`config.mk`:
```
export PLATFORM = ihp-sg13g2
export DESIGN_NAME = alu_issue_ctrl
export DESIGN_NICKNAME = d
export VERILOG_FILES = /design/src/rtl/alu_issue_ctrl.sv
export SDC_FILE = /design/constraint.sdc
export NUM_CORES = 1
export LEC_CHECK = 0
export BUFFER_PORTS_ARGS = -buffer_cell sg13g2_buf_2
export CAP_MARGIN = 20
export CORE_ASPECT_RATIO = 0.75
export CORE_MARGIN = 30
export CORE_UTILIZATION = 51
export DETAILED_ROUTE_END_ITERATION = 8
export HOLD_SLACK_MARGIN = 0.02
export PLACE_DENSITY = 0.75
export SLEW_MARGIN = 20
export SYNTH_ARGS = -nofsm -noshare
export SYNTH_HDL_FRONTEND = slang
export SYNTH_SLANG_ARGS = --single-unit
```
`constraint.sdc`:
```
create_clock -name clk -period 1.3 [get_ports clk]
set_clock_uncertainty 0.15 [all_clocks]
set_input_delay 0.26 -clock clk [delete_from_list [all_inputs] [get_ports clk]]
set_output_delay 0.26 -clock clk [all_outputs]
set_load 0.03 [all_outputs]
```
`src/rtl/alu_issue_ctrl.sv`:
```
// rtl/alu_issue_ctrl.sv - single-issue ALU controller with 4-entry register file
// Optional flag outputs (flag_z, flag_n) are enabled by defining ALU_ISSUE_FLAGS_EN.
module alu_issue_ctrl #(
  parameter int                DATA_W  = 8,
  parameter logic [DATA_W-1:0] REG_RST = '0
) (
  input  logic              clk,
  input  logic              rst,
  input  logic [15:0]       instr,
  input  logic              instr_valid,
  output logic              instr_ready,
  output logic [DATA_W-1:0] alu_a,
  output logic [DATA_W-1:0] alu_b,
  output logic [3:0]        alu_op,
  input  logic [DATA_W-1:0] alu_res,
  output logic              res_valid,
  output logic [DATA_W-1:0] res_data,
  output logic [1:0]        res_rd,
  output logic              err,
  input  logic [1:0]        dbg_addr,
  output logic [DATA_W-1:0] dbg_data
`ifdef ALU_ISSUE_FLAGS_EN
  ,
  output logic              flag_z,
  output logic              flag_n
`endif
);

  typedef enum logic [1:0] {S_IDLE, S_EXEC, S_WB} state_t;

  state_t            state_q, state_d;
  logic [DATA_W-1:0] alu_a_q, alu_a_d;
  logic [DATA_W-1:0] alu_b_q, alu_b_d;
  logic [3:0]        alu_op_q, alu_op_d;
  logic [1:0]        rd_q, rd_d;
  logic [DATA_W-1:0] imm_q, imm_d;
  logic              res_valid_q, res_valid_d;
  logic              err_q, err_d;
  logic [DATA_W-1:0] res_data_q, res_data_d;
  logic [1:0]        res_rd_q, res_rd_d;
  logic [DATA_W-1:0] regs_q [4];
  logic [DATA_W-1:0] regs_d [4];
`ifdef ALU_ISSUE_FLAGS_EN
  logic              flag_z_q, flag_z_d;
  logic              flag_n_q, flag_n_d;
`endif

  logic op_alu;
  logic op_ldi;
  logic op_wr;

  assign op_alu = (alu_op_q <= 4'd5);
  assign op_ldi = (alu_op_q == 4'hF);
  assign op_wr  = op_alu | op_ldi;

  always_comb begin
    state_d     = state_q;
    alu_a_d     = alu_a_q;
    alu_b_d     = alu_b_q;
    alu_op_d    = alu_op_q;
    rd_d        = rd_q;
    imm_d       = imm_q;
    res_valid_d = 1'b0;
    err_d       = 1'b0;
    res_data_d  = res_data_q;
    res_rd_d    = res_rd_q;
    for (int i = 0; i < 4; i++) regs_d[i] = regs_q[i];
`ifdef ALU_ISSUE_FLAGS_EN
    flag_z_d    = flag_z_q;
    flag_n_d    = flag_n_q;
`endif
    case (state_q)
      S_IDLE: begin
        if (instr_valid && instr_ready) begin
          state_d  = S_EXEC;
          alu_a_d  = regs_q[instr[9:8]];
          alu_b_d  = regs_q[instr[7:6]];
          alu_op_d = instr[15:12];
          rd_d     = instr[11:10];
          imm_d    = DATA_W'(instr[7:0]);
        end
      end
      S_EXEC: begin
        // Result is registered here so it is presented alongside res_valid during WB.
        state_d = S_WB;
        if (op_wr) begin
          res_valid_d = 1'b1;
          res_data_d  = op_ldi ? imm_q : alu_res;
          res_rd_d    = rd_q;
`ifdef ALU_ISSUE_FLAGS_EN
          flag_z_d    = (res_data_d == '0);
          flag_n_d    = res_data_d[DATA_W-1];
`endif
        end else begin
          err_d = 1'b1;
        end
      end
      S_WB: begin
        state_d = S_IDLE;
        if (res_valid_q) regs_d[rd_q] = res_data_q;
      end
      default: state_d = S_IDLE;
    endcase
  end

  always_ff @(posedge clk) begin
    if (rst) begin
      state_q     <= S_IDLE;
      alu_a_q     <= '0;
      alu_b_q     <= '0;
      alu_op_q    <= '0;
      rd_q        <= '0;
      imm_q       <= '0;
      res_valid_q <= 1'b0;
      err_q       <= 1'b0;
      res_data_q  <= '0;
      res_rd_q    <= '0;
      for (int i = 0; i < 4; i++) regs_q[i] <= REG_RST;
`ifdef ALU_ISSUE_FLAGS_EN
      flag_z_q    <= 1'b0;
      flag_n_q    <= 1'b0;
`endif
    end else begin
      state_q     <= state_d;
      alu_a_q     <= alu_a_d;
      alu_b_q     <= alu_b_d;
      alu_op_q    <= alu_op_d;
      rd_q        <= rd_d;
      imm_q       <= imm_d;
      res_valid_q <= res_valid_d;
      err_q       <= err_d;
      res_data_q  <= res_data_d;
      res_rd_q    <= res_rd_d;
      for (int i = 0; i < 4; i++) regs_q[i] <= regs_d[i];
`ifdef ALU_ISSUE_FLAGS_EN
      flag_z_q    <= flag_z_d;
      flag_n_q    <= flag_n_d;
`endif
    end
  end

  // Reset arriving during WB must suppress the pulses of the aborted instruction.
  assign instr_ready = (state_q == S_IDLE) && !rst;
  assign res_valid   = res_valid_q && !rst;
  assign err         = err_q && !rst;
  assign alu_a       = alu_a_q;
  assign alu_b       = alu_b_q;
  assign alu_op      = alu_op_q;
  assign res_data    = res_data_q;
  assign res_rd      = res_rd_q;
  assign dbg_data    = regs_q[dbg_addr];
`ifdef ALU_ISSUE_FLAGS_EN
  assign flag_z      = flag_z_q;
  assign flag_n      = flag_n_q;
`endif

endmodule

```
==> flow_metrics.env, run 1 <==
export IMPL_dieArea_mm2=0.0317
export IMPL_fin_nets=596
export IMPL_vias=3174
export IMPL_synth_compound_area_frac=0.0878
export IMPL_r2r_start="alu_op[1]"
export IMPL_status="finished with violations"
export IMPL_routed_wl_metal4_um=269
export IMPL_min_from="alu_res[5]"
export IMPL_drtIter0Drc=167
export IMPL_die_y_um=162
export IMPL_synth_top_cell_by_area="dfrbpq_1"
export IMPL_std_cell_rows=26
export IMPL_fin_ws_ns=0.0470
export IMPL_design_area_mm2=0.00914
export IMPL_critPathArrivalTime_ns=0.84
export IMPL_grt_max_degree=17
export IMPL_ant_nets=0
export IMPL_synth_top_area_share=0.527
export IMPL_setup_viol=0
export IMPL_syn_area_per_cell_um2=18.8
export IMPL_worst_pin_slew_ns=0.210
export IMPL_cts_buffers=17
export IMPL_hpwl_um=11600
export IMPL_wl_metal2_um=7970
export IMPL_regArea_mm2=0.00376
export IMPL_final_cell_mix="nand2_1 (128), tiehi (76), buf_2 (65)"
export IMPL_finalSetupTns_ns=0
export IMPL_yosysWarnings=1
export IMPL_grt_pass1_wl_um=23000
export IMPL_multiInputGateArea_mm2=0.00310
export IMPL_metal3_wirelength_um=7020
export IMPL_dr_pass1_iters=4
export IMPL_ys_ff_latch=76
export IMPL_die_x_um=196
export IMPL_drv_slew=0
export IMPL_min_path_type="in2reg"
export IMPL_p_leak_nw=313
export IMPL_critical_path_class="reg2out"
export IMPL_p_total_mw=5.17
export IMPL_yosys_area_share_simple=0.199
export IMPL_rsz0062_at_grt="yes"
export IMPL_pin_count=70
export IMPL_utilization=0.687
export IMPL_fanout_violations=1
export IMPL_synthDistinctLibCells=21
export IMPL_crit_path_start_kind="flip-flop"
export IMPL_worst_endpoint_required_ns=0.89
export IMPL_final_layout_size_suffix_gt1_frac=0.257
export IMPL_startpoint="regs_q[3][4]"
export IMPL_core_area_mm2=0.0133
export IMPL_dp_cells=535
export IMPL_syn_to_final_growth_pct=29.3
export IMPL_path_max_fanout=4
export IMPL_wl_um=15300
export IMPL_clk_latency_ns=0.33
export IMPL_fillCellCount=634
export IMPL_cts_sinks=76
export IMPL_clk_pin_slew_worst_paths_ns=0.03
export IMPL_route_detailed_drc=0
export IMPL_place_ws_ns=0.00413
export IMPL_viasPerCell=5.58
export IMPL_portBuffers=69
export IMPL_power_density_mw_per_mm2=566
export IMPL_dpl_instance_area_mm2=0.00843
export IMPL_grt_pass1_vias=3282
export IMPL_end_kind="output port"
export IMPL_synth_xor_area_share=0
export IMPL_maxSlewHeadroom=0.916
export IMPL_fmax_mhz=798
export IMPL_antenna_found_initial=0
export IMPL_wl_per_cell_um=26.8
export IMPL_cts_tree="done"
export IMPL_ys_seq_area_frac=0.527
export IMPL_syn_cell_area_mm2=0.00707
export IMPL_whs_ns=0.0778
export IMPL_synthTopCellsByArea="dfrbpq_1 (53%), nand2_1 (13%), mux4_1 (13%)"
export IMPL_maxCapViolCount=0
export IMPL_synthMuxAreaShare=0.152
export IMPL_cts_root_buffer="buf_4"
export IMPL_violations="fanout limit"
export IMPL_final_common_cell="nand2_1"
export IMPL_finalHoldViolations=0
export IMPL_period_needed_ns=1.25
export IMPL_overflow=0
export IMPL_diodes=0
export IMPL_cts_max_path_buffers=2
export IMPL_syn_inst=377
export IMPL_grt_total_usage=0.0647
export IMPL_period_share=0.964
export IMPL_fin_cells=569
export IMPL_initial_core_util=0.531
export IMPL_ir_drop_v=0.00743
export IMPL_htreeDepth=4
export IMPL_synth_comb_area_leader="simple AND/OR/NAND/NOR gates"
export IMPL_tap_cells=0
export IMPL_gp_congestion=0.525
==> layer usage <==
| layer | vias up | global-route usage | share of wire |
|---|---|---|---|
| Metal5 | - | 0 | 0 |
| Metal2 | 1444 | 0.157 | 0.52 |
| Metal1 | 1690 | - | - |
| Metal3 | 40 | 0.107 | 0.46 |
| Metal4 | 0 | 0 | 0.018 |
==> logic make-up after synthesis <==
| kind of cell | Yosys count |
|---|---|
| compound gates | 67 |
| buf+inv | 30 |
| flops | 76 |
| mux | 32 |
| other cells | 1 |
| simple gates | 171 |
==> critical path: stages (launching register included) <==
cell and delay (ns):
dfrbpq_2 0.20, mux4_1 0.21, buf_4 0.10
==> registers in the layout, indices dropped and copies added (netlist names) <==
register / count
imm_q: 8
alu_a: 8
res_rd: 2
err_q: 1
alu_b: 8
state_q: 2
rd_q: 2
alu_op: 4
res_data: 8
regs_q: 32
res_valid_q: 1
==> Yosys cell counts <==
| cell type | n |
|---|---|
| mux2_2 | 8 |
| buf_2 | 11 |
| buf_1 | 15 |
| nand4_1 | 1 |
| nand2b_1 | 1 |
| a21oi_1 | 64 |
| nand2_2 | 1 |
| nor2_1 | 17 |
| or3_1 | 2 |
| a21oi_2 | 1 |
| buf_4 | 1 |
| and2_1 | 2 |
| nand2_1 | 128 |
| nor3_2 | 13 |
| inv_1 | 3 |
| nand3b_1 | 3 |
| nor2b_1 | 3 |
| a21o_1 | 2 |
| dfrbpq_1 | 76 |
| mux4_1 | 24 |
| tiehi | 1 |
==> report_power, final <==
| part | total [mW] | internal [mW] | switching, mW |
|---|---|---|---|
| clock network | 1.56 | 0.936 | 0.627 |
| logic | 0.364 | 0.181 | 0.183 |
| registers | 3.25 | 3.22 | 0.0297 |
==> worst paths after layout <==
check	end	slack, ns	cells after the start
worst max register to register	res_rd[0]	0.09	6
worst min register to register	alu_a[3]	0.15	2
worst max-delay path	dbg_data[4]	0.05	2
worst min-delay path	res_data[5]	0.08	4
==> layout make-up <==
cell class	instances	area share
flip-flops and latches	76	0.411
multi-input cells	270	0.340
repair buffers	123	0.142
tie cells	76	0.0604
clock buffers	17	0.0429
clock inverters	4	0.00238
inverters	3	0.00179
==> timing repair <==
item                       4_1_cts  5_1_grt
gates cloned                     0        0
hold buffers                    12        0
setup buffers                    0        1
setup endpoints to repair        1       23
pin swaps                        0        1
hold endpoints to repair        12        0
gates resized for setup          1       29
(Power assumes the default switching activity.)
==> run 2, diff against run 1 <==
CELL_PAD_IN_SITES_DETAIL_PLACEMENT = 1   (was default)
CELL_PAD_IN_SITES_GLOBAL_PLACEMENT = 2   (was default)
CORE_UTILIZATION = 39   (was 51)
PLACE_DENSITY = default   (was 0.75)
PLACE_DENSITY_LB_ADDON = 0.1   (was default)
REMOVE_ABC_BUFFERS = 1   (was default)
==> run 2 against run 1 <==
  * Worst setup slack improved by 0.013 ns
  * The flow still finishes with violations (fanout limit)
  * Sequential power barely moved
  * Clock power rose by 69%
  * Total power rose by 21%
  * Largest power group unchanged
  * Via count rose by 1.8%
==> flow_metrics.env, run 2 (synthesis gave the netlist of run 1 again) <==
export IMPL_wl_per_cell_um=29.9
export IMPL_std_cell_rows=30
export IMPL_dpl_instance_area_mm2=0.00849
export IMPL_startpoint="regs_q[3][7]"
export IMPL_min_path_type="in2reg"
export IMPL_end_kind="output port"
export IMPL_clk_latency_ns=0.30
export IMPL_design_area_mm2=0.00948
export IMPL_violations="fanout limit"
export IMPL_ir_drop_v=0.0127
export IMPL_period_share=0.954
export IMPL_critPathArrivalTime_ns=0.83
export IMPL_critical_path_class="reg2out"
export IMPL_power_density_mw_per_mm2=662
export IMPL_core_area_mm2=0.0176
export IMPL_htreeDepth=4
export IMPL_regMostFlops="regs_q"
export IMPL_maxSlewHeadroom=0.905
export IMPL_grt_pass1_vias=3505
export IMPL_die_y_um=177
export IMPL_drv_slew=0
export IMPL_r2r_slack_ns=0.11
export IMPL_cts_max_path_buffers=2
export IMPL_cts_sinks=76
export IMPL_fillCellCount=1126
export IMPL_finalSetupTns_ns=0
export IMPL_final_common_cell="nand2_1"
export IMPL_hpwl_um=13100
export IMPL_r2r_end="regs_q[2][5]"
export IMPL_final_layout_size_suffix_gt1_frac=0.246
export IMPL_die_x_um=215
export IMPL_multiInputGateArea_mm2=0.00310
export IMPL_viasPerCell=5.64
export IMPL_route_detailed_drc=0
export IMPL_gp_congestion=0.503
export IMPL_wl_um=17200
export IMPL_worst_endpoint_required_ns=0.89
export IMPL_regArea_mm2=0.00373
export IMPL_clk_pin_slew_worst_paths_ns=0.03
export IMPL_r2r_cells=6
export IMPL_crit_path_max_incr_delay_ns=0.21
export IMPL_dr_pass1_iters=4
export IMPL_fin_nets=600
export IMPL_setup_viol=0
export IMPL_slowest_stage="dfrbpq_1"
export IMPL_fmax_mhz=806
export IMPL_largest_register_ff_count=32
export IMPL_period_needed_ns=1.24
export IMPL_path_max_fanout=4
export IMPL_antenna_found_initial=0
export IMPL_diodes=0
export IMPL_drtIter0Drc=110
export IMPL_syn_to_final_growth_pct=34.1
export IMPL_tap_cells=0
export IMPL_cp_cell_sequence="mux4_1 > buf_4"
export IMPL_crit_path_start_kind="flip-flop"
export IMPL_cts_buffers=17
export IMPL_finalHoldViolations=0
export IMPL_status="finished with violations"
export IMPL_fin_ws_ns=0.0598
export IMPL_pin_count=70
export IMPL_grt_pass1_wl_um=25700
export IMPL_r2r_start="state_q[1]"
export IMPL_maxCapViolCount=0
export IMPL_fanout_violations=1
export IMPL_overflow=0
export IMPL_worst_pin_slew_ns=0.238
export IMPL_dieArea_mm2=0.0380
export IMPL_cts_root_buffer="buf_8"
export IMPL_vias=3231
export IMPL_p_leak_nw=516
export IMPL_ant_nets=0
export IMPL_place_ws_ns=-0.202
export IMPL_final_cell_mix="nand2_1 (128), buf_2 (82), tiehi (76)"
export IMPL_crit_path_end="dbg_data[7]"
export IMPL_grt_total_usage=0.0621
export IMPL_grt_max_degree=17
export IMPL_portBuffers=69
export IMPL_rsz0062_at_grt="no"
export IMPL_cts_tree="done"
export IMPL_initial_core_util=0.402
-- run 2: where the power goes --
| group | internal [mW] | switching [mW] |
|---|---|---|
| combinational | 0.190 | 0.197 |
| clock | 1.85 | 0.789 |
| sequential | 3.22 | 0.0309 |
-- run 2: worst max-delay path: cells and delay by family (launching register included) --
| family | cells | cell delay [ns] |
|---|---|---|
| flip-flops | 1 | 0.21 |
| multiplexers | 1 | 0.20 |
| buffers and inverters | 1 | 0.12 |
-- run 2: per-stage QoR --
step	instances	hold WS, ns	power (mW)	util
detailed placement	540	0.139	3.64	0.483
finish	573	0.113	6.28	0.539
global route	573	0.104	6.45	0.539
CTS	573	0.110	6.31	0.538
global placement	539	0.135	3.64	0.482
floorplan	425	0.121	3.45	-
-- run 2: final cells by class --
cell class	count	area share
tie	76	0.0582
multi-input combinational	270	0.327
clock buffer	17	0.0791
inverter	3	0.00172
sequential	76	0.394
timing repair buffer	127	0.138
clock inverter	4	0.00230
-- run 2: how the worst min path moves through the flow --
| stage | from | cells past startpoint | slack [ns] | to |
|---|---|---|---|---|
| 5_1_grt | alu_res[4] | 4 | 0.10 | res_data[4] |
| 3_5_place_dp | imm_q[4] | 2 | 0.14 | imm_q[4] |
| 6_report | rst | 3 | 0.11 | alu_op[2] |
| 4_1_cts | alu_res[6] | 4 | 0.11 | res_data[6] |
| 2_1_floorplan | imm_q[0] | 2 | 0.12 | imm_q[0] |
| 3_3_place_gp | alu_b[0] | 2 | 0.14 | alu_b[0] |
-- run 2: metal layers --
layer   share of wire  routed length, um  up-vias  track usage
Metal3           0.46               7950       24        0.105
Metal5        0.00029                  5        -            0
Metal1              -                  -     1692            -
Metal2           0.53               9060     1513        0.148
Metal4         0.0086                147        2            0
-- run 2: repair_timing --
| item | 4_1_cts | 5_1_grt |
|---|---|---|
| hold buffers | 12 | 0 |
| endpoints found under the setup margin | 0 | 4 |
| hold endpoints to repair | 12 | 0 |
| gates resized for setup | 0 | 8 |
| setup buffers | 0 | 0 |
